The PDK used here is IHP SG13G2 with a modified .lib file: the timing, capacitance and power values were changed, while the .lef, .gds and wire RC files are unchanged. All results below are for the modified .lib, and differ from what the original PDK gives.

### config.mk
export PLATFORM = ihp-sg13g2
export DESIGN_NAME = multicycle_ctrl
export DESIGN_NICKNAME = d
export VERILOG_FILES = /design/src/rtl/mc_ctrl_pkg.sv /design/src/rtl/multicycle_ctrl_mem_wait_timer.sv /design/src/rtl/multicycle_ctrl.sv
export SDC_FILE = /design/constraint.sdc
export NUM_CORES = 1
export LEC_CHECK = 0
export ABC_CLOCK_PERIOD_IN_PS = 4200
export BUFFER_PORTS_ARGS = -buffer_cell sg13g2_buf_2
export CAP_MARGIN = 10
export CORE_ASPECT_RATIO = 0.5
export CORE_MARGIN = 20
export CORE_UTILIZATION = 25
export DETAILED_ROUTE_END_ITERATION = 12
export LIB_FILES = /design/modified/sg13g2_stdcell_typ_1p20V_25C.lib
export PLACE_DENSITY = 0.52
export SKIP_LAST_GASP = 1
export SLEW_MARGIN = 5
export SYNTH_ARGS = -nofsm -noshare
export SYNTH_HDL_FRONTEND = slang
export SYNTH_SLANG_ARGS = --single-unit
### constraint.sdc
create_clock -name clk -period 4.2 [get_ports clk]
set_clock_uncertainty 0.15 [all_clocks]
set_input_delay 0 -clock clk [delete_from_list [all_inputs] [get_ports clk]]
set_output_delay 0 -clock clk [all_outputs]
set_load 0.03 [all_outputs]
### src/rtl/mc_ctrl_pkg.sv
// mc_ctrl_pkg: shared constants for the multi-cycle MIPS controller.
//   Opcode values decoded in DECODE, 4-bit state encodings, the mux-select
//   and ALU-op codes driven to the datapath, the trap-cause codes, and the
//   control-word bundle produced by the state decode.
package mc_ctrl_pkg;

  // Opcodes (IR[31:26])
  localparam logic [5:0] OP_RTYPE = 6'b000000;
  localparam logic [5:0] OP_LW    = 6'b100011;
  localparam logic [5:0] OP_SW    = 6'b101011;
  localparam logic [5:0] OP_BEQ   = 6'b000100;
  localparam logic [5:0] OP_J     = 6'b000010;
  localparam logic [5:0] OP_ADDI  = 6'b001000;

  // State encodings (also visible on state_out)
  localparam logic [3:0] S_FETCH  = 4'd0;
  localparam logic [3:0] S_DECODE = 4'd1;
  localparam logic [3:0] S_MEMADR = 4'd2;
  localparam logic [3:0] S_MEMRD  = 4'd3;
  localparam logic [3:0] S_MEMWB  = 4'd4;
  localparam logic [3:0] S_MEMWR  = 4'd5;
  localparam logic [3:0] S_EXEC   = 4'd6;
  localparam logic [3:0] S_RWB    = 4'd7;
  localparam logic [3:0] S_BRANCH = 4'd8;
  localparam logic [3:0] S_JUMP   = 4'd9;
  localparam logic [3:0] S_ADDIEX = 4'd10;
  localparam logic [3:0] S_ADDIWB = 4'd11;
  localparam logic [3:0] S_TRAP   = 4'd12;

  // ALU B-operand select
  localparam logic [1:0] SRCB_REG    = 2'b00;
  localparam logic [1:0] SRCB_FOUR   = 2'b01;
  localparam logic [1:0] SRCB_IMM    = 2'b10;
  localparam logic [1:0] SRCB_IMM_SH = 2'b11;

  // PC source select
  localparam logic [1:0] PCSRC_ALU    = 2'b00;
  localparam logic [1:0] PCSRC_ALUOUT = 2'b01;
  localparam logic [1:0] PCSRC_JUMP   = 2'b10;

  // ALU operation to ALUControl
  localparam logic [1:0] ALUOP_ADD   = 2'b00;
  localparam logic [1:0] ALUOP_SUB   = 2'b01;
  localparam logic [1:0] ALUOP_FUNCT = 2'b10;

  // Trap causes
  localparam logic [1:0] CAUSE_NONE    = 2'b00;
  localparam logic [1:0] CAUSE_ILLEGAL = 2'b01;
  localparam logic [1:0] CAUSE_TIMEOUT = 2'b10;

  // Datapath control bundle produced by the state decode
  typedef struct packed {
    logic       memRead;
    logic       memWrite;
    logic       iOrD;
    logic       irWrite;
    logic       pcWrite;
    logic [1:0] pcSource;
    logic       aluSrcA;
    logic [1:0] aluSrcB;
    logic [1:0] aluOp;
    logic       regDst;
    logic       memToReg;
    logic       regWrite;
  } ctrlWord_t;

  function automatic logic isSupported(input logic [5:0] op);
    return (op == OP_RTYPE) || (op == OP_LW) || (op == OP_SW) ||
           (op == OP_BEQ) || (op == OP_J) || (op == OP_ADDI);
  endfunction

endpackage

### src/rtl/multicycle_ctrl_mem_wait_timer.sv
// mem_wait_timer: counts cycles spent waiting for mem_ready and flags a
//   timeout when the count reaches MEM_TIMEOUT with no ready this cycle.
//   MEM_TIMEOUT = 0 disables the timeout.
// Ports:
//   clk       rising-edge clock
//   rst       synchronous active-high reset
//   clear     zero the count (controller is changing state)
//   waiting   controller is in a state that waits on mem_ready
//   memReady  memory completes the access this cycle
//   timeout   waiting, no ready, and the count has hit MEM_TIMEOUT
module mem_wait_timer #(
  parameter int MEM_TIMEOUT = 15
) (
  input  logic clk,
  input  logic rst,
  input  logic clear,
  input  logic waiting,
  input  logic memReady,
  output logic timeout
);

  localparam int CW = (MEM_TIMEOUT > 1) ? $clog2(MEM_TIMEOUT + 1) : 1;
  localparam logic [CW-1:0] LIMIT = CW'(MEM_TIMEOUT);

  logic [CW-1:0] waitCount;

  // The count stops at LIMIT, so with the timeout disabled it simply sits at 0.
  always_ff @(posedge clk) begin
    if (rst || clear || memReady) begin
      waitCount <= '0;
    end else if (waiting && (waitCount != LIMIT)) begin
      waitCount <= waitCount + CW'(1);
    end
  end

  assign timeout = (MEM_TIMEOUT > 0) && waiting && !memReady && (waitCount == LIMIT);

endmodule

### src/rtl/multicycle_ctrl.sv
// multicycle_ctrl: multi-cycle MIPS control FSM (FETCH/DECODE/EXEC/MEM/WB)
//   for R-type, lw, sw, beq, j and addi, with a mem_ready handshake and
//   memory-wait timeout trap.
// Build option: define MC_CTRL_ILLEGAL_TRAP_EN to trap on unsupported opcodes;
//   otherwise an unsupported opcode retires as a NOP.
// Ports:
//   clk, rst              clock; synchronous active-high reset
//   opcode                IR[31:26], valid from DECODE onward
//   alu_zero, mem_ready   ALU zero flag; memory access completes this cycle
//   mem_read, mem_write   memory requests
//   i_or_d                memory address from PC (0) or ALUOut (1)
//   ir_write, pc_write    IR / PC load enables
//   pc_source, alu_src_a, alu_src_b, alu_op, reg_dst, mem_to_reg   datapath selects
//   reg_write             register file write enable
//   state_out             current state encoding (debug)
//   trap, trap_cause      trap flag and cause (01 illegal, 10 timeout)
//   instr_count           instructions retired since reset (wraps)
module multicycle_ctrl
  import mc_ctrl_pkg::*;
#(
  parameter int CNT_W       = 32,
  parameter int MEM_TIMEOUT = 15
) (
  input  logic             clk,
  input  logic             rst,
  input  logic [5:0]       opcode,
  input  logic             alu_zero,
  input  logic             mem_ready,
  output logic             mem_read,
  output logic             mem_write,
  output logic             i_or_d,
  output logic             ir_write,
  output logic             pc_write,
  output logic [1:0]       pc_source,
  output logic             alu_src_a,
  output logic [1:0]       alu_src_b,
  output logic [1:0]       alu_op,
  output logic             reg_dst,
  output logic             mem_to_reg,
  output logic             reg_write,
  output logic [3:0]       state_out,
  output logic             trap,
  output logic [1:0]       trap_cause,
  output logic [CNT_W-1:0] instr_count
);

  logic [3:0]       state, nextState;
  logic [1:0]       trapCause, nextCause;
  logic [CNT_W-1:0] instrCount;
  logic             retire;
  logic             waiting;
  logic             timeout;
  ctrlWord_t        ctrl;

  assign waiting = (state == S_FETCH) || (state == S_MEMRD) || (state == S_MEMWR);

  // Any state change clears the wait count, which covers every entry into a waiting state.
  mem_wait_timer #(.MEM_TIMEOUT(MEM_TIMEOUT)) uWaitTimer (
    .clk      (clk),
    .rst      (rst),
    .clear    (nextState != state),
    .waiting  (waiting),
    .memReady (mem_ready),
    .timeout  (timeout)
  );

  // Next-state, retire and trap-cause logic
  always_comb begin
    // NOTE: every always_comb output gets a default first so no path leaves it unassigned (no latch).
    nextState = state;
    nextCause = trapCause;
    retire    = 1'b0;
    case (state)
      S_FETCH: begin
        if (timeout) begin
          nextState = S_TRAP;
          nextCause = CAUSE_TIMEOUT;
        end else if (mem_ready) begin
          nextState = S_DECODE;
        end
      end
      S_DECODE: begin
        if (!isSupported(opcode)) begin
`ifdef MC_CTRL_ILLEGAL_TRAP_EN
          nextState = S_TRAP;
          nextCause = CAUSE_ILLEGAL;
`else
          nextState = S_FETCH;
          retire    = 1'b1;
`endif
        end else begin
          case (opcode)
            OP_RTYPE:      nextState = S_EXEC;
            OP_LW, OP_SW:  nextState = S_MEMADR;
            OP_BEQ:        nextState = S_BRANCH;
            OP_J:          nextState = S_JUMP;
            default:       nextState = S_ADDIEX;
          endcase
        end
      end
      S_MEMADR: nextState = (opcode == OP_LW) ? S_MEMRD : S_MEMWR;
      S_MEMRD: begin
        if (timeout) begin
          nextState = S_TRAP;
          nextCause = CAUSE_TIMEOUT;
        end else if (mem_ready) begin
          nextState = S_MEMWB;
        end
      end
      S_MEMWR: begin
        if (timeout) begin
          nextState = S_TRAP;
          nextCause = CAUSE_TIMEOUT;
        end else if (mem_ready) begin
          nextState = S_FETCH;
          retire    = 1'b1;
        end
      end
      S_EXEC:   nextState = S_RWB;
      S_ADDIEX: nextState = S_ADDIWB;
      S_MEMWB, S_RWB, S_ADDIWB, S_BRANCH, S_JUMP: begin
        nextState = S_FETCH;
        retire    = 1'b1;
      end
      S_TRAP:   nextState = S_TRAP;
      default:  nextState = S_FETCH;
    endcase
  end

  always_ff @(posedge clk) begin
    // NOTE: sequential state uses non-blocking assignments so all registers update from pre-edge values.
    if (rst) begin
      state      <= S_FETCH;
      trapCause  <= CAUSE_NONE;
      instrCount <= '0;
    end else begin
      state     <= nextState;
      trapCause <= nextCause;
      if (retire) begin
        instrCount <= instrCount + CNT_W'(1);
      end
    end
  end

  // Moore decode of the state; FETCH and BRANCH gate their PC/IR loads
  always_comb begin
    ctrl = '0;
    case (state)
      S_FETCH: begin
        ctrl.memRead = 1'b1;
        ctrl.aluSrcB = SRCB_FOUR;
        ctrl.aluOp   = ALUOP_ADD;
        ctrl.pcSource = PCSRC_ALU;
        ctrl.irWrite = mem_ready;
        ctrl.pcWrite = mem_ready;
      end
      S_DECODE: begin
        ctrl.aluSrcB = SRCB_IMM_SH;
        ctrl.aluOp   = ALUOP_ADD;
      end
      S_MEMADR, S_ADDIEX: begin
        ctrl.aluSrcA = 1'b1;
        ctrl.aluSrcB = SRCB_IMM;
        ctrl.aluOp   = ALUOP_ADD;
      end
      S_MEMRD: begin
        ctrl.memRead = 1'b1;
        ctrl.iOrD    = 1'b1;
      end
      S_MEMWB: begin
        ctrl.regWrite = 1'b1;
        ctrl.memToReg = 1'b1;
      end
      S_MEMWR: begin
        // A timed-out store must not be committed to memory.
        ctrl.memWrite = !timeout;
        ctrl.iOrD     = 1'b1;
      end
      S_EXEC: begin
        ctrl.aluSrcA = 1'b1;
        ctrl.aluSrcB = SRCB_REG;
        ctrl.aluOp   = ALUOP_FUNCT;
      end
      S_RWB: begin
        ctrl.regWrite = 1'b1;
        ctrl.regDst   = 1'b1;
      end
      S_ADDIWB: ctrl.regWrite = 1'b1;
      S_BRANCH: begin
        ctrl.aluSrcA  = 1'b1;
        ctrl.aluSrcB  = SRCB_REG;
        ctrl.aluOp    = ALUOP_SUB;
        ctrl.pcSource = PCSRC_ALUOUT;
        ctrl.pcWrite  = alu_zero;
      end
      S_JUMP: begin
        ctrl.pcSource = PCSRC_JUMP;
        ctrl.pcWrite  = 1'b1;
      end
      default: ;
    endcase
  end

  // Enables are masked by rst combinationally so a reset mid-handshake drops them at once.
  assign mem_read    = ctrl.memRead  & ~rst;
  assign mem_write   = ctrl.memWrite & ~rst;
  assign ir_write    = ctrl.irWrite  & ~rst;
  assign pc_write    = ctrl.pcWrite  & ~rst;
  assign reg_write   = ctrl.regWrite & ~rst;
  assign i_or_d      = ctrl.iOrD;
  assign pc_source   = ctrl.pcSource;
  assign alu_src_a   = ctrl.aluSrcA;
  assign alu_src_b   = ctrl.aluSrcB;
  assign alu_op      = ctrl.aluOp;
  assign reg_dst     = ctrl.regDst;
  assign mem_to_reg  = ctrl.memToReg;
  assign state_out   = state;
  assign trap        = (state == S_TRAP);
  assign trap_cause  = trapCause;
  assign instr_count = instrCount;

endmodule

### ihp-sg13g2_excerpts/config.mk
# Excerpt of ihp-sg13g2/config.mk
# The design's config.mk overrides what is set with ?=.
export DONT_USE_CELLS += \
sg13g2_lgcp_1 \
sg13g2_sighold \
sg13g2_slgcp_1 \
sg13g2_dfrbp_2
export CORE_MARGIN ?= 17.5
export PLACE_DENSITY ?= 0.65
export MIN_ROUTING_LAYER    ?= Metal2
export MAX_ROUTING_LAYER    ?= Metal5
### ihp-sg13g2_excerpts/tech.lef
# Excerpt of ihp-sg13g2/lef/sg13g2_tech.lef
LAYER Metal2
  TYPE ROUTING ;
  DIRECTION VERTICAL ;
  PITCH 0.48 ;
  WIDTH 0.20 ;
END Metal2
LAYER Metal3
  TYPE ROUTING ;
  DIRECTION HORIZONTAL ;
  PITCH 0.42 ;
  WIDTH 0.20 ;
END Metal3
LAYER Metal4
  TYPE ROUTING ;
  DIRECTION VERTICAL ;
  PITCH 0.48 ;
  WIDTH 0.20 ;
END Metal4
LAYER Metal5
  TYPE ROUTING ;
  DIRECTION HORIZONTAL ;
  PITCH 0.42 ;
  WIDTH 0.20 ;
END Metal5
# Excerpt of ihp-sg13g2/lef/sg13g2_stdcell.lef
SITE CoreSite
  CLASS CORE ;
  SIZE 0.48 BY 3.78 ;
END CoreSite
### ihp-sg13g2_excerpts/setRC.tcl
# Excerpt of ihp-sg13g2/setRC.tcl
# kohm/um and pF/um, for estimates until the routed wires are extracted.
set_layer_rc -layer Metal2 -resistance 2.53519E-03 -capacitance 1.69121E-04
set_layer_rc -layer Metal3 -resistance 1.54329E-03 -capacitance 1.82832E-04
set_layer_rc -layer Metal4 -resistance 6.31424E-04 -capacitance 1.66454E-04
set_layer_rc -layer Metal5 -resistance 6.84051E-04 -capacitance 8.57431E-05
set_wire_rc -signal -resistance 2.07259E-03 -capacitance 1.73072E-04
set_wire_rc -clock -resistance 2.48603E-03 -capacitance 1.44812E-04
### ihp-sg13g2_excerpts/modified/cells.lib
/* modified .lib (not the original values) */
/* Excerpt of the modified library that the flow read. Cells: for some kinds of gate, the type with
   the most instances after synthesis of run 1. It also covers part of the worst setup path after
   synthesis of run 1. Delay tables are given for some arcs of that path, cut to the rows and
   columns near its slews and loads. The other tables are samples, cut to their first index points.
   Everything else is left out. */
/* /design/modified/sg13g2_stdcell_typ_1p20V_25C.lib (modified) */
library (sg13g2_stdcell_typ_1p20V_25C) {
  delay_model : table_lookup;
  capacitive_load_unit (1,pf);
  leakage_power_unit : "1pW";
  time_unit : "1ns";
  voltage_unit : "1V";
  nom_voltage : 1.2;
  power_lut_template (POWER_7x7ds1) {
    variable_1 : input_transition_time;
    variable_2 : total_output_net_capacitance;
  }
  lu_table_template (TIMING_DELAY_7x7ds1) {
    variable_1 : input_net_transition;
    variable_2 : total_output_net_capacitance;
  }
  power_lut_template (passive_POWER_7x1ds1) {
    variable_1 : input_transition_time;
  }
  cell (sg13g2_a21oi_1) {
    area : 9.072;
    cell_leakage_power : 152.254;
    pin (Y) {
      direction : "output";
      function : "!((A1*A2)+B1)";
      timing () {
        related_pin : "A2";
        timing_sense : negative_unate;
        timing_type : combinational;
        cell_rise (TIMING_DELAY_7x7ds1) {
          index_1 ("0.0186, 0.0966");
          index_2 ("0.0234, 0.039");
          values ( \
            "0.221877, 0.32939", \
            "0.261368, 0.369049" \
          );
        }
      }
      internal_power () {
        related_pin : "B1";
        rise_power (POWER_7x7ds1) {
          index_1 ("0.0186, 0.0966");
          index_2 ("0.001, 0.0234");
          values ( \
            "0.00260164, 0.00312072", \
            "0.00253268, 0.00283201" \
          );
        }
      }
    }
    pin (A1) {
      direction : "input";
      capacitance : 0.00286322;
    }
    pin (A2) {
      direction : "input";
      capacitance : 0.00289702;
    }
    pin (B1) {
      direction : "input";
      capacitance : 0.00273438;
    }
  }
  cell (sg13g2_and3_1) {
    area : 12.7008;
    cell_leakage_power : 283.058;
    pin (X) {
      direction : "output";
      function : "(A*B*C)";
      timing () {
        related_pin : "B";
        timing_sense : positive_unate;
        timing_type : combinational;
        cell_rise (TIMING_DELAY_7x7ds1) {
          index_1 ("0.0966, 0.174");
          index_2 ("0.001, 0.0234");
          values ( \
            "0.138866, 0.220387", \
            "0.163235, 0.246538" \
          );
        }
      }
    }
    pin (A) {
      direction : "input";
      capacitance : 0.00301751;
    }
    pin (B) {
      direction : "input";
      capacitance : 0.00299215;
    }
    pin (C) {
      direction : "input";
      capacitance : 0.00300175;
    }
  }
  cell (sg13g2_buf_1) {
    area : 7.2576;
    cell_leakage_power : 240.491;
    pin (X) {
      direction : "output";
      function : "A";
    }
    pin (A) {
      direction : "input";
      capacitance : 0.00217285;
    }
  }
  cell (sg13g2_buf_8) {
    area : 23.5872;
    pin (X) {
      direction : "output";
      function : "A";
      timing () {
        related_pin : "A";
        timing_sense : positive_unate;
        timing_type : combinational;
        cell_rise (TIMING_DELAY_7x7ds1) {
          index_1 ("0.0966, 0.174");
          index_2 ("0.001, 0.1872");
          values ( \
            "0.0833739, 0.149249", \
            "0.105266, 0.172888" \
          );
        }
      }
    }
    pin (A) {
      direction : "input";
      capacitance : 0.00822315;
    }
  }
  cell (sg13g2_dfrbpq_1) {
    area : 48.9888;
    cell_leakage_power : 1312.03;
    pin (Q) {
      direction : "output";
      function : "IQ";
      timing () {
        related_pin : "CLK";
        timing_sense : non_unate;
        timing_type : rising_edge;
        cell_rise (TIMING_DELAY_7x7ds1) {
          index_1 ("0.0186, 0.0966");
          index_2 ("0.0234, 0.039");
          values ( \
            "0.188323, 0.225141", \
            "0.220747, 0.257664" \
          );
        }
      }
    }
    pin (CLK) {
      direction : "input";
      capacitance : 0.0034621;
      internal_power () {
        rise_power (passive_POWER_7x1ds1) {
          index_1 ("0.0186, 0.0966");
          values ( \
            "0.0115991, 0.0111935" \
          );
        }
      }
    }
    pin (D) {
      direction : "input";
      capacitance : 0.00177452;
    }
    pin (RESET_B) {
      direction : "input";
      capacitance : 0.00635832;
    }
    ff (IQ,IQN) {
      clear : "RESET_B'";
      clocked_on : "CLK";
      next_state : "D";
    }
  }
  cell (sg13g2_inv_1) {
    area : 5.4432;
    cell_leakage_power : 145.537;
    pin (Y) {
      direction : "output";
      function : "!(A)";
      timing () {
        related_pin : "A";
        timing_sense : negative_unate;
        timing_type : combinational;
        cell_rise (TIMING_DELAY_7x7ds1) {
          index_1 ("0.0186, 0.0966, 0.174");
          index_2 ("0.001, 0.0234, 0.039");
          values ( \
            "0.0269398, 0.111215, 0.167859", \
            "0.0521818, 0.166866, 0.225768", \
            "0.0647917, 0.210949, 0.27672" \
          );
        }
      }
    }
    pin (A) {
      direction : "input";
      capacitance : 0.00364166;
    }
  }
  cell (sg13g2_mux2_1) {
    area : 18.144;
    cell_leakage_power : 389.216;
    pin (X) {
      direction : "output";
      function : "(!S*A0)+(S*A1)";
      timing () {
        related_pin : "A0";
        timing_sense : positive_unate;
        timing_type : combinational;
        cell_rise (TIMING_DELAY_7x7ds1) {
          index_1 ("0.0186, 0.0966");
          index_2 ("0.001, 0.0234");
          values ( \
            "0.087094, 0.164946", \
            "0.126244, 0.204463" \
          );
        }
      }
    }
    pin (A0) {
      direction : "input";
      capacitance : 0.00347569;
    }
    pin (A1) {
      direction : "input";
      capacitance : 0.00360576;
    }
    pin (S) {
      direction : "input";
      capacitance : 0.00631289;
    }
  }
  cell (sg13g2_nand2_1) {
    area : 7.2576;
    cell_leakage_power : 192.552;
    pin (Y) {
      direction : "output";
      function : "!(A*B)";
      timing () {
        related_pin : "B";
        timing_sense : negative_unate;
        timing_type : combinational;
        cell_fall (TIMING_DELAY_7x7ds1) {
          index_1 ("0.0966, 0.174");
          index_2 ("0.001, 0.0234");
          values ( \
            "0.0543219, 0.150205", \
            "0.0673138, 0.178687" \
          );
        }
      }
    }
    pin (A) {
      direction : "input";
      capacitance : 0.00277049;
    }
    pin (B) {
      direction : "input";
      capacitance : 0.002859;
    }
  }
  cell (sg13g2_nor2_1) {
    area : 7.2576;
    cell_leakage_power : 111.947;
    pin (Y) {
      direction : "output";
      function : "!(A+B)";
    }
    pin (A) {
      direction : "input";
      capacitance : 0.00273661;
    }
    pin (B) {
      direction : "input";
      capacitance : 0.00262715;
    }
  }
  cell (sg13g2_nor2b_1) {
    area : 9.072;
    pin (Y) {
      direction : "output";
      function : "!(A+!B_N)";
      timing () {
        related_pin : "B_N";
        timing_sense : positive_unate;
        timing_type : combinational;
        cell_rise (TIMING_DELAY_7x7ds1) {
          index_1 ("0.0186, 0.0966");
          index_2 ("0.001, 0.0234");
          values ( \
            "0.0977712, 0.276351", \
            "0.143383, 0.3223" \
          );
        }
      }
    }
    pin (A) {
      direction : "input";
      capacitance : 0.00263113;
    }
    pin (B_N) {
      direction : "input";
      capacitance : 0.00203934;
    }
  }
  cell (sg13g2_nor3_2) {
    area : 16.3296;
    pin (Y) {
      direction : "output";
      function : "!(A+B+C)";
      timing () {
        related_pin : "C";
        timing_sense : negative_unate;
        timing_type : combinational;
        cell_rise (TIMING_DELAY_7x7ds1) {
          index_1 ("0.0966, 0.174, 0.3294");
          index_2 ("0.001, 0.0468");
          values ( \
            "0.0945573, 0.384661", \
            "0.113956, 0.426289", \
            "0.140608, 0.507019" \
          );
        }
      }
    }
    pin (A) {
      direction : "input";
      capacitance : 0.00518372;
    }
    pin (B) {
      direction : "input";
      capacitance : 0.00517662;
    }
    pin (C) {
      direction : "input";
      capacitance : 0.00501466;
    }
  }
  cell (sg13g2_o21ai_1) {
    area : 9.072;
    cell_leakage_power : 198.825;
    pin (Y) {
      direction : "output";
      function : "!((A1+A2)*B1)";
      timing () {
        related_pin : "A1";
        timing_sense : negative_unate;
        timing_type : combinational;
        cell_rise (TIMING_DELAY_7x7ds1) {
          index_1 ("0.0186, 0.0966, 0.174");
          index_2 ("0.001, 0.0234");
          values ( \
            "0.0588205, 0.196792", \
            "0.0839065, 0.225308", \
            "0.100218, 0.249713" \
          );
        }
      }
      internal_power () {
        related_pin : "B1";
        rise_power (POWER_7x7ds1) {
          index_1 ("0.0186, 0.0966, 0.174");
          index_2 ("0.001, 0.0234, 0.039");
          values ( \
            "0.00296896, 0.00386929, 0.00385593", \
            "0.00270009, 0.00345551, 0.00352383", \
            "0.00296003, 0.00320192, 0.00344096" \
          );
        }
      }
    }
    pin (A1) {
      direction : "input";
      capacitance : 0.00300068;
    }
    pin (A2) {
      direction : "input";
      capacitance : 0.00297313;
    }
    pin (B1) {
      direction : "input";
      capacitance : 0.00285657;
    }
  }
  cell (sg13g2_or3_1) {
    area : 12.7008;
    cell_leakage_power : 199.954;
    pin (X) {
      direction : "output";
      function : "(A+B+C)";
      timing () {
        related_pin : "A";
        timing_sense : positive_unate;
        timing_type : combinational;
        cell_rise (TIMING_DELAY_7x7ds1) {
          index_1 ("0.0186, 0.0966");
          index_2 ("0.001, 0.0234, 0.039");
          values ( \
            "0.0484173, 0.0991478, 0.13193", \
            "0.0790815, 0.130108, 0.16286" \
          );
        }
      }
    }
    pin (A) {
      direction : "input";
      capacitance : 0.00238669;
    }
    pin (B) {
      direction : "input";
      capacitance : 0.00232542;
    }
    pin (C) {
      direction : "input";
      capacitance : 0.00221083;
    }
  }
  cell (sg13g2_tiehi) {
    area : 7.2576;
    cell_leakage_power : 144.004;
    pin (L_HI) {
      direction : "output";
      function : "1";
    }
  }
  cell (sg13g2_xnor2_1) {
    area : 14.5152;
    cell_leakage_power : 467.441;
    pin (Y) {
      direction : "output";
      function : "!(A^B)";
      timing () {
        related_pin : "A";
        timing_sense : non_unate;
        timing_type : combinational;
        cell_rise (TIMING_DELAY_7x7ds1) {
          index_1 ("0.0186, 0.0966, 0.174");
          index_2 ("0.001, 0.0234");
          values ( \
            "0.0538521, 0.184551", \
            "0.0811184, 0.216397", \
            "0.0980567, 0.243903" \
          );
        }
      }
    }
    pin (A) {
      direction : "input";
      capacitance : 0.00646506;
    }
    pin (B) {
      direction : "input";
      capacitance : 0.00585156;
    }
  }
}
# results with the modified .lib
# After elaboration in Yosys (flattened, before gate mapping)

Index checks and enable logic that the tools add are counted.
Widths: inputs -> output; s select.

Output and inout port bits: 54
Latch bits: 0
Bits in registers: 41
Bits in writable memories: 0
Memory bits (read-only): 0
Memories: 0

$mul: 0
Reduce and logical (&&, ||, !) cells: 25
Shift operators: 0
Multiplexer cells: 24
Divide/modulo/power cells: 0
Equal/unequal tests: 20
Order comparisons: 0
Add/subtract/negate cells: 2
Bitwise operators: 6

Operators with widths:

| cell                  | number |
|---|---|
| $add 32x1->32 const B | 1 |
| $pmux 4 s8            | 1 |
| $mux 4                | 7 |
| $eq 4x4->1 const B    | 6 |
| $pmux 4 s5            | 1 |
| $eq 4x3->1 const B    | 4 |
| $pmux 4 s4            | 1 |
| $eq 6x6->1 const B    | 2 |
| $mux 1                | 11 |
| $logic_or 1x1->1      | 9 |
| $pmux 3 s3            | 1 |
| $eq 4x2->1 const B    | 2 |
| $reduce_or 2->1       | 4 |
| $eq 6x2->1 const B    | 1 |
| $eq 6x3->1 const B    | 1 |
| $eq 6x4->1 const B    | 1 |
| $logic_not 6->1       | 1 |
| $reduce_or 3->1       | 2 |
| $and 1x1->1           | 5 |
| $reduce_or 5->1       | 1 |
| $add 4x1->4 const B   | 1 |
| $eq 4x1->1 const B    | 1 |
| $logic_not 4->1       | 1 |
| $ne 4x4->1            | 1 |
| other kinds (8)       | 11 |

# Logic depth before layout (Yosys ltp)

Gate-level depths: netlist of run 1.

Word-level depth: 11
Gate-level depth with buffers: 10
Mapped depth without buffers: 6

# Hierarchy

A second synthesis of run 1 with hierarchy kept.

Cell total of the unflattened synthesis: 392
Area total of the unflattened synthesis: 5,619.2 um2

By module, submodules not included:

| module          | times used | cells an instance | area each (um2) |
|---|---|---|---|
| multicycle_ctrl | 1          | 369               | 5,232.7 |
| mem_wait_timer  | 1          | 23                | 386.5 |

# Worst setup path before layout of run 1

No wires, ideal clock.

Path kind: register to register
From: register state[0] (netlist: state_out[0])
To: register uWaitTimer.waitCount[3]
Path buffers: 1
Arrival: 1,346 ps
Stages on the path, launching flop included: 8
Required time: 3,948 ps
Setup slack: 2,602 ps
Period minus slack after synthesis: 1,598 ps
Cells stage by stage: dfrbpq_1 -> buf_8 -> nor2b_1 -> nand2_1 -> a21oi_1 -> nor2_1 -> nor3_2 -> and3_1

Cells in the longest elaborated chain, start to end: 10
Elaborated cells between the ends (all ways): 23

Ends and longest elaborated chain:

| item                                          | RTL line                                                              | text |
|---|---|---|
| from (decl)                                   | multicycle_ctrl.sv:47                                                 | `logic [3:0] state, nextState;` |
| from (signal assigned)                        | multicycle_ctrl.sv:137                                                | `state <= nextState;` |
| $eq 4x2->1 or $logic_not 4->1 (tied branches) | multicycle_ctrl.sv:55, multicycle_ctrl.sv:73                          |  |
| $logic_or 1x1->1 (2 in series)                | multicycle_ctrl.sv:55                                                 | `assign waiting = (state == S_FETCH) \|\| (state == S_MEMRD) \|\| (state == S_MEMWR);` |
| $logic_and 1x1->1 (2 in series)               | multicycle_ctrl_mem_wait_timer.sv:36                                  | `assign timeout = (MEM_TIMEOUT > 0) && waiting && !memReady && (waitCount == LIMIT);` |
| $mux 4, on equally long branches              | multicycle_ctrl.sv:111, multicycle_ctrl.sv:75, multicycle_ctrl.sv:103 |  |
| $pmux 4 s8                                    | multicycle_ctrl.sv:73                                                 | `case (state)` |
| $ne 4x4->1                                    | multicycle_ctrl.sv:61                                                 | `.clear (nextState != state),` |
| $logic_or 1x1->1 (2 in series)                | multicycle_ctrl_mem_wait_timer.sv:29                                  | `if (rst \|\| clear \|\| memReady) begin` |
| to (signal assigned)                          | multicycle_ctrl_mem_wait_timer.sv:32                                  | `waitCount <= waitCount + CW'(1);` |
| to (decl)                                     | multicycle_ctrl_mem_wait_timer.sv:25                                  | `logic [CW-1:0] waitCount;` |

Parallel ways exist; a longest one is shown, timed or not.
A chain may end at the register's enable or synchronous reset.

# Final worst setup path of run 1

From: register state[1] (netlist: state_out[1])
To: register instrCount[11] (netlist: instr_count[11])

Cells in the longest elaborated chain, start to end: 7
Elaborated cells between the ends (all ways): 16

Ends and longest elaborated chain:

| item                                          | RTL line                             | text |
|---|---|---|
| $eq 4x2->1 or $logic_not 4->1 (tied branches) | multicycle_ctrl.sv:55                |  |
| $logic_or 1x1->1 (2 in series)                | multicycle_ctrl.sv:55                |  |
| $logic_and 1x1->1 (2 in series)               | multicycle_ctrl_mem_wait_timer.sv:36 |  |
| $mux 1                                        | multicycle_ctrl.sv:111               | `if (timeout) begin` |
| $pmux 1 s3 (*)                                | multicycle_ctrl.sv:73                |  |
| to (signal assigned)                          | multicycle_ctrl.sv:140               | `instrCount <= instrCount + CNT_W'(1);` |
| to (decl)                                     | multicycle_ctrl.sv:49                | `logic [CNT_W-1:0] instrCount;` |

Mark *: on every way between the ends. The rest lies on a longest branch, timed or not.

# The excerpt's cells in the synthesized netlist of run 1

Instances and area:

| cell type                     | number | total area (um2) |
|---|---|---|
| dfrbpq_1                      | 41     | 2,008.5 |
| a21oi_1                       | 39     | 353.8 |
| o21ai_1                       | 33     | 299.4 |
| nand2_1                       | 28     | 203.2 |
| inv_1                         | 21     | 114.3 |
| nor2_1                        | 20     | 145.2 |
| or3_1                         | 18     | 228.6 |
| xnor2_1                       | 11     | 159.7 |
| nor2b_1                       | 11     | 99.8 |
| buf_1                         | 10     | 72.6 |
| and3_1                        | 8      | 101.6 |
| mux2_1                        | 5      | 90.7 |
| nor3_2                        | 3      | 49.0 |
| buf_8                         | 1      | 23.6 |
| tiehi                         | 1      | 7.3 |
| types not in the excerpt (18) | 80     | 887.2 |
| all cells                     | 330    | 4,844.4 |

# Worst setup path after synthesis of run 1, arc by arc

No wires, ideal clock.

Path kind: register to register
Clock arrival at the launching flip-flop: 0.0000 ns

Arc by arc:

| cell type | pins     | edge in and out | slew at the input (ns) | fanout | load capacitance (pF) | cell delay (ns) | output arrival (ns) |
|---|---|---|---|---|---|---|---|
| dfrbpq_1  | CLK -> Q | rise -> rise    | 0.0000                 | 2      | 0.0384                | 0.2159          | 0.2159 |
| buf_8     | A -> X   | rise -> rise    | 0.1386                 | 9      | 0.0273                | 0.1047          | 0.3206 |
| nor2b_1   | B_N -> Y | rise -> rise    | 0.0289                 | 3      | 0.0096                | 0.1724          | 0.4930 |
| nand2_1   | B -> Y   | rise -> fall    | 0.1324                 | 1      | 0.0028                | 0.0689          | 0.5618 |
| a21oi_1   | A2 -> Y  | fall -> rise    | 0.0496                 | 2      | 0.0327                | 0.3018          | 0.8636 |
| nor2_1    | A -> Y   | rise -> fall    | 0.3503                 | 1      | 0.0049                | 0.1506          | 1.0142 |
| nor3_2    | C -> Y   | fall -> rise    | 0.1088                 | 4      | 0.0121                | 0.1686          | 1.1827 |
| and3_1    | B -> X   | rise -> rise    | 0.1665                 | 1      | 0.0018                | 0.1637          | 1.3464 |

Arrival: 1.3464 ns
Required time: 3.9482 ns
Setup slack: 2.6018 ns

# results with the modified .lib
==> impl_metrics.yaml, run 1 <==
routing:
  routedWlPerCell_um: 24.0
  first_pass_iters: 4
  viasPerCell: 5.48
  remaining_drc_errors: 0
  postRouteAntennaNets: 0
  drt_iter0_drc: 167
  vias: 2465
  routed_wl_mm: 10.8
logic_synthesis:
  ys_seq_elements: 41
  seq_area_frac_synth_pct: 41.5
  ys_top_cells_by_area: "dfrbpq_1 41%, a21oi_1 7.3%, o21ai_1 6.2%, or3_1 4.7%, nand2_1 4.2%"
  yosys_warnings: 1
  syn_area_um2: 4840
  syn_inst: 330
  yosysTopAreaCellShare_pct: 41.5
  yosys.area.top_type: "dfrbpq_1"
  synth_area_per_cell_um2: 14.7
  yosysUniqueCellTypes: 33
power_and_ir_drop:
  power_mw: 0.964
  vdd_ir_drop_max_uv: 988
  cellPowerDensity_nw_per_um2: 163
  p_leak_nw: 1960
grt:
  grt_max_degree: 9
  overflow: 0
  grt_pass1_vias: 2465
  top_usage_layer: "Metal2"
  grt_usage_pct: 4.46
  grtUsagemetal3_pct: 6.53
  grt_pass1_wl_mm: 16.6
  grtUsagemetal4_pct: 0
  antenna_found_initial: 0
  use_metal2_pct: 11.9
critical_path:
  worstSetupPathType: "register to register"
  worstSetupEndpointType: "register"
  cp.arrival_ns: 1.68
  slowest_stage: "nor3_2"
  crit_top_cell: "buf_1"
  r2r_slack_ns: 2.41
  path_cells: "buf_1, nand2b_2, o21ai_1, nor3_2, o21ai_1, buf_1, buf_1, or3_1, a21oi_1"
  cp-startpoint: "state_out[1]"
  r2r_start: "state_out[1]"
  crit_fanout: 8
  max_stage_delay_ns: 0.31
  crit_end: "instr_count[11]"
  r2r-end: "instr_count[11]"
  reg2reg_depth: 9
  critPathRequiredTime_ns: 4.09
  startpoint_type: "register"
die:
  die-area_um2: 32800
  n_tap_cell: 0
  chipHeight_um: 138
  pin_count: 64
  fp.dieW_um: 237
  core.rowCount: 25
  core_area_um2: 18600
  initial_utilization_pct: 26.1
sta:
  fin_crit_sh_pct: 42.6
  period_needed_ns: 1.79
  rsz0062_at_grt: "false"
  fin_tns_setup_ns: 0
  finalHoldViolCount: 0
  fmax_mhz: 559
  worst_slew_pin_slew_ns: 0.474
  report.final.slew_viol_count: 0
  drv_fanout: 0
  setup_viol_count_final: 0
  slew_headroom_pct: 81.1
run_status:
  outcome: "complete, no violations"
cts:
  cts_sinks: 41
  cts_resized: 0
  cts_buffers: 9
  cts_root_buf: "buf_8"
  htree_levels: 3
  clockBufferDepth: 2
  cts.clk_slew.worst_paths_ns: 0.03
  cts_tree: "built"
  insertion_delay_ns: 0.15
final_layout:
  antenna_cells: 0
  fillers: 1287
  nets: 455
  drive_above_1_share_pct: 17.1
  area_delta_synth_final_pct: 21.9
placed_design:
  portBuffers: 62
  place_congestion: 0.457
  place_hpwl_mm: 8.52
worst_hold_path:
  hold_class: "primary input to register"
run:
  drv_cap: 0
==> where the power goes <==
group          internal, mW  switching (mW)
clock network         0.223           0.124
registers             0.559         0.00220
logic                0.0225          0.0309
==> layout by cell type (no fill, tap or decap), types with 17 or more instances in the layout <==
| cell | Yosys | final |
|---|---|---|
| a21oi_1 | 39 | 39 |
| buf_1 | 10 | 17 |
| buf_2 | 3 | 62 |
| dfrbpq_1 | 41 | 41 |
| inv_1 | 21 | 28 |
| nand2_1 | 28 | 28 |
| nor2_1 | 20 | 20 |
| o21ai_1 | 33 | 33 |
| or3_1 | 18 | 18 |
| tiehi | 1 | 41 |
==> registers in the layout, indices dropped and copies added (netlist names) <==
name                  flops
instr_count              32
state_out                 4
uWaitTimer.waitCount      4
trap_cause                1
==> per-layer routing <==
layer	part of all wire, %	wire [µm]
Metal2	60	6460
Metal4	0.45	49
Metal5	0	0
Metal3	40	4290
==> synthesized netlist by cell type <==
master,instances
xnor2_1,11
nand2b_1,5
nor3_2,3
nand2b_2,2
or2_1,6
nor2b_1,11
a21oi_1,39
nand2_1,28
inv_1,21
tiehi,1
nand3_1,14
nor4_1,6
buf_1,10
and3_1,8
nand3b_1,1
dfrbpq_1,41
or4_1,3
o21ai_1,33
and4_1,1
buf_2,3
and2_1,5
mux2_1,5
mux4_1,1
tielo,1
buf_8,1
nor3_1,14
or3_1,18
nor2_1,20
nand4_1,9
a21o_1,5
buf_16,1
a21oi_2,1
buf_4,2
==> repair_timing <==
action,CTS,global route
hold buffers,2,0
hold endpoints to repair,3,0
setup buffers,0,0
==> critical path: cells and delay by family (launching register included) <==
| family | cells | cell delay [ns] |
|---|---|---|
| AND/OR/NAND/NOR | 3 | 0.54 |
| buffers and inverters | 3 | 0.45 |
| AO/OA/AOI/OAI | 3 | 0.31 |
| flip-flops | 1 | 0.22 |
==> per-stage QoR <==
step           instance area, µm²  setup slack [ns]  instances  hold slack (ns)  utilization, %
4_1_cts                      5910              2.41        450          0.00140            31.8
3_5_place_dp                 5620              2.43        432           0.0377            30.3
2_1_floorplan                5130              2.60        370           0.0117               -
3_3_place_gp                 5620              2.47        432           0.0415            30.3
5_1_grt                      5910              2.24        450           0.0311            31.8
6_report                     5910              2.41        450          0.00482            31.8
==> layout make-up <==
type	count	area (µm²)	area share, %
Tie cell	42	305	5.16
Clock buffer	9	212	3.59
Clock inverter	7	38.1	0.645
Timing Repair Buffer	81	719	12.2
Sequential cell	41	2010	34.0
Inverter	21	114	1.94
Multi-Input combinational cell	249	2510	42.5
==> worst min path at each step <==
stage	from	end	cells after the start
CTS	opcode[2]	state_out[1]	4
detailed placement	rst	instr_count[3]	2
floorplan	mem_ready	ir_write	2
global route	opcode[2]	state_out[1]	4
global placement	rst	instr_count[3]	2
finish	opcode[2]	state_out[1]	4
==> cell families (layout without fill, tap and decap cells) <==
| group | count (synthesis) | after routing | synth area share (%) |
|---|---|---|---|
| buf+inv | 38 | 118 | 6.44 |
| flops | 41 | 41 | 41.5 |
| other cells | 2 | 42 | 0.300 |
| xor+xnor | 11 | 11 | 3.30 |
| simple gates | 154 | 154 | 30.7 |
| compound gates | 78 | 78 | 15.1 |
| mux | 6 | 6 | 2.66 |
Note: power is estimated with default switching activity, not from simulation.
==> run 2, diff against run 1 <==
Settings changed: ABC_CLOCK_PERIOD_IN_PS 4200 to 1690.
Clock period 4.2 ns to 1.69 ns, I/O delays scaled along.
# results with the modified .lib
==> impl_metrics.yaml, run 2 (synthesis gave the netlist of run 1 again) <==
critical_path:
  critPathRequiredTime_ns: 1.59
  reg2reg_depth: 8
  startpoint_type: "register"
  r2r_slack_ns: 0.15
  worstSetupEndpointType: "register"
  r2r-end: "instr_count[6]"
  worstSetupPathType: "register to register"
  r2r_start: "state_out[0]"
  cp.arrival_ns: 1.44
  crit_fanout: 7
sta:
  setup_viol_count_final: 0
  slew_headroom_pct: 86.3
  fmax_mhz: 649
  fin_tns_setup_ns: 0
  rsz0062_at_grt: "false"
  drv_fanout: 0
  period_needed_ns: 1.54
  worst_slew_pin_slew_ns: 0.343
  report.final.slew_viol_count: 0
  fin_crit_sh_pct: 91.1
  finalHoldViolCount: 0
final_layout:
  area_delta_synth_final_pct: 24.3
  multi_input_area_um2: 2520
  fillers: 1277
  drive_above_1_share_pct: 17.2
  final_area_um2: 6020
  antenna_cells: 0
  final_cell_mix: "63 x buf_2, 41 x dfrbpq_1, 41 x tiehi"
  largest_reg_flops: 32
  nets: 470
  final_common_cell: "buf_2"
  layout.area.seq_um2: 2010
  final-instance-count-excl-fill: 465
  final_core_util_pct: 32.5
placed_design:
  place_inst: 447
  place_hpwl_mm: 8.85
  placed_area_um2: 5730
  portBuffers: 62
  place_congestion: 0.457
cts:
  clockBufferDepth: 2
  cts_tree: "built"
  cts.clk_slew.worst_paths_ns: 0.03
  cts_sinks: 41
  cts_buffers: 9
  cts_root_buf: "buf_8"
  cts_setup_buffers: 0
  htree_levels: 3
  insertion_delay_ns: 0.15
worst_hold_path:
  min_to: "state_out[1]"
  min_from: "opcode[2]"
  hold_class: "primary input to register"
  holdPathStages: 4
grt:
  grt_max_degree: 9
  grt_pass1_wl_mm: 17.4
  overflow: 0
  grt_pass1_vias: 2624
  grt_usage_pct: 4.65
  antenna_found_initial: 0
routing:
  routedWlPerCell_um: 23.8
  drt_iter0_drc: 189
  first_pass_iters: 4
  viasPerCell: 5.57
  routed_wl_mm: 11.1
  postRouteAntennaNets: 0
  vias: 2589
  remaining_drc_errors: 0
power_and_ir_drop:
  power_mw: 2.40
  switching_share_pct: 16.5
  cellPowerDensity_nw_per_um2: 398
  p_switching_mw: 0.395
  pwr-share-clk_pct: 36.2
  p_int_mw: 2.00
  p_leak_nw: 1950
  p_comb_share_pct: 5.7
  seqPwrFrac_pct: 58.2
  vdd_ir_drop_max_uv: 6500
run_status:
  outcome: "complete, no violations"
die:
  die-area_um2: 32800
  initial_utilization_pct: 26.1
  core.rowCount: 25
  n_tap_cell: 0
  fp.dieW_um: 237
  core_area_um2: 18600
  chipHeight_um: 138
  pin_count: 64
run:
  drv_cap: 0
-- run 2: final cells by class --
class / count / share of cell area, %
Tie cell: 42 / 5.06
Sequential cell: 41 / 33.3
Clock inverter: 7 / 0.633
Timing Repair Buffer: 96 / 13.8
Multi-Input combinational cell: 249 / 41.8
Inverter: 21 / 1.90
Clock buffer: 9 / 3.52
-- run 2: repair_timing --
item                                   in CTS  in global routing
gates resized for setup                     0                  2
endpoints found under the hold margin       7                  0
hold buffers                                2                  0
setup endpoints to repair                   0                 12
-- run 2: worst max path at each step --
| stage | startpoint | end |
|---|---|---|
| 2_1_floorplan | state_out[0] | uWaitTimer.waitCount[3] |
| 3_3_place_gp | instr_count[19] | instr_count[27] |
| 3_5_place_dp | state_out[0] | instr_count[8] |
| 4_1_cts | opcode[4] | instr_count[6] |
| 5_1_grt | state_out[0] | instr_count[6] |
| 6_report | state_out[0] | instr_count[6] |
-- run 2: metal layers --
layer / wire length, µm / GRT usage, % / up-vias / part of all wire [%]
Metal1: - / - / 1408 / -
Metal2: 6290 / 12.0 / 1144 / 57
Metal3: 4520 / 7.09 / 37 / 41
Metal4: 246 / 0 / 0 / 2.2
Metal5: 0 / 0 / - / 0
-- run 2: through the flow --
| stage | hold slack (ns) | setup slack [ns] |
|---|---|---|
| floorplan | 0.0117 | 0.0918 |
| CTS | 0.0156 | 0.0551 |
| global route | 0.0597 | 0.0141 |
| finish | 0.0216 | 0.150 |
| global placement | 0.0285 | 0.199 |
| detailed placement | 0.0254 | 0.168 |
-- run 2: worst max-delay path: stages, from the launching register on --
cell      delay [ns]
dfrbpq_1        0.23
nand2b_2        0.12
nor3_1          0.17
and3_2          0.21
buf_1           0.11
o21ai_1         0.11
buf_1           0.12
xnor2_1         0.08
nor2b_1         0.14
-- run 2: power by group through the flow --
stage / sequential (mW) / combinational (mW) / clock [mW]
finish: 1.39 / 0.136 / 0.868
global route: 1.39 / 0.152 / 0.927
CTS: 1.39 / 0.136 / 0.889
detailed placement: 1.41 / 0.132 / 0
global placement: 1.41 / 0.132 / 0
floorplan: 1.41 / 0.0870 / 0
==> run 3, diff against run 2 <==
Settings changed: HOLD_SLACK_MARGIN from default to 0.03.
# results with the modified .lib
==> impl_metrics.yaml, run 3 (synthesis gave the netlist of run 1 again) <==
power_and_ir_drop:
  seqPwrFrac_pct: 58.1
  p_leak_nw: 1940
  cellPowerDensity_nw_per_um2: 394
  p_switching_mw: 0.395
  p_int_mw: 2.00
  pwr-share-clk_pct: 36.1
  p_comb_share_pct: 5.8
  vdd_ir_drop_max_uv: 6160
  switching_share_pct: 16.5
final_layout:
  drive_above_1_share_pct: 17.2
  largest_reg_flops: 32
  nets: 475
  final-instance-count-excl-fill: 470
  antenna_cells: 0
  final_common_cell: "buf_2"
  area_delta_synth_final_pct: 25.7
  final_cell_mix: "63 x buf_2, 41 x tiehi, 40 x dfrbpq_1"
grt:
  grt_pass1_wl_mm: 17.4
  grt_max_degree: 9
  grt_usage_pct: 4.65
  grt_pass1_vias: 2628
  overflow: 0
  antenna_found_initial: 0
sta:
  fin_tns_setup_ns: 0
  slew_headroom_pct: 86.2
  report.final.slew_viol_count: 0
  drv_fanout: 0
  worst_slew_pin_slew_ns: 0.346
  hold_ws_ns: 0.0744
  rsz0062_at_grt: "false"
  period_needed_ns: 1.60
  worst_slack_ns: 0.0876
  fmax_mhz: 624
  fin_crit_sh_pct: 94.8
  finalHoldViolCount: 0
  setup_viol_count_final: 0
die:
  initial_utilization_pct: 26.1
  core_area_um2: 18600
  die-area_um2: 32800
  chipHeight_um: 138
  pin_count: 64
  core.rowCount: 25
  n_tap_cell: 0
  fp.dieW_um: 237
cts:
  clockBufferDepth: 2
  cts_root_buf: "buf_8"
  htree_levels: 3
  cts.clk_slew.worst_paths_ns: 0.03
  cts_sinks: 41
  cts_tree: "built"
  insertion_delay_ns: 0.15
  cts_buffers: 9
critical_path:
  critical_path_buf_inv_count: 2
  crit_top_cell: "dlygate4sd3_1"
  max_stage_delay_ns: 0.37
  r2r-end: "state_out[1]"
  crit_fanout: 8
  worstSetupPathType: "register to register"
  crit_cells: 6
  r2r_slack_ns: 0.09
  cp_top_family: "buffers and inverters"
  critPathRequiredTime_ns: 1.60
  cp.arrival_ns: 1.51
  reg2reg_depth: 6
  r2r_start: "state_out[2]"
  slowest_stage: "dlygate4sd3_1"
  worstSetupEndpointType: "register"
  startpoint_type: "register"
  path_cells: "or2_1, nor4_2, dlygate4sd3_1, o21ai_1, a21oi_1, dlygate4sd3_1"
routing:
  postRouteAntennaNets: 0
  vias: 2608
  viasPerCell: 5.55
  routed_wl_mm: 11.1
  drt_iter0_drc: 193
  remaining_drc_errors: 0
  routedWlPerCell_um: 23.6
  first_pass_iters: 4
run:
  drv_cap: 0
placed_design:
  place_congestion: 0.457
  portBuffers: 62
  preCtsSetupSlack_ns: 0.168
  place_inst: 447
  place_hpwl_mm: 8.85
worst_hold_path:
  min_to: "state_out[0]"
  hold_class: "primary input to register"
  holdPathStages: 4
  min_from: "opcode[1]"
run_status:
  outcome: "complete, no violations"
==> run 3: how the worst max path moves through the flow <==
stage,from,to
3_5_place_dp,state_out[0],instr_count[8]
5_1_grt,state_out[2],uWaitTimer.waitCount[3]
2_1_floorplan,state_out[0],uWaitTimer.waitCount[3]
3_3_place_gp,instr_count[19],instr_count[27]
6_report,state_out[2],state_out[1]
4_1_cts,state_out[0],state_out[1]
==> run 3: metal layers <==
metal	track usage, %	vias to the layer above	part of all wire [%]	routed length, µm
Metal5	0	-	0	0
Metal2	12.0	1159	58	6410
Metal1	-	1417	-	-
Metal3	7.09	32	41	4510
Metal4	0	0	1.6	181
==> run 3: power by group through the flow <==
stage	logic, mW	registers [mW]	clock network, mW
3_3_place_gp	0.132	1.41	0
4_1_cts	0.137	1.39	0.889
6_report	0.140	1.40	0.867
5_1_grt	0.156	1.39	0.927
2_1_floorplan	0.0870	1.41	0
3_5_place_dp	0.132	1.41	0
==> run 3: worst register-to-register path, stage by stage (launching register included) <==
cell and delay, ns:
dfrbpq_1 0.20, or2_1 0.15, nor4_2 0.16, dlygate4sd3_1 0.37
o21ai_1 0.06, a21oi_1 0.08, dlygate4sd3_1 0.33
==> run 3: through the flow <==
stage	utilization (%)	cell area [µm²]	power [mW]
detailed placement	30.9	5730	1.54
global placement	30.9	5730	1.54
floorplan	-	5130	1.50
finish	32.8	6090	2.40
CTS	32.6	6050	2.42
global route	32.8	6090	2.48
==> run 3: area by class of cell <==
cell class              count  area, µm²
tie cells                  42        305
clock buffers               9        212
fillers                  1269      12500
clock inverters             7       38.1
repair buffers            101        884
inverters                  21        114
multi-input cells         249       2530
flip-flops and latches     41       2010
==> run 3: timing repair <==
action | 4_1_cts | 5_1_grt
resized for setup | 0 | 3
setup endpoints to repair | 0 | 17
endpoints found under the hold margin | 8 | 0
hold buffers | 4 | 0
setup buffers | 0 | 3
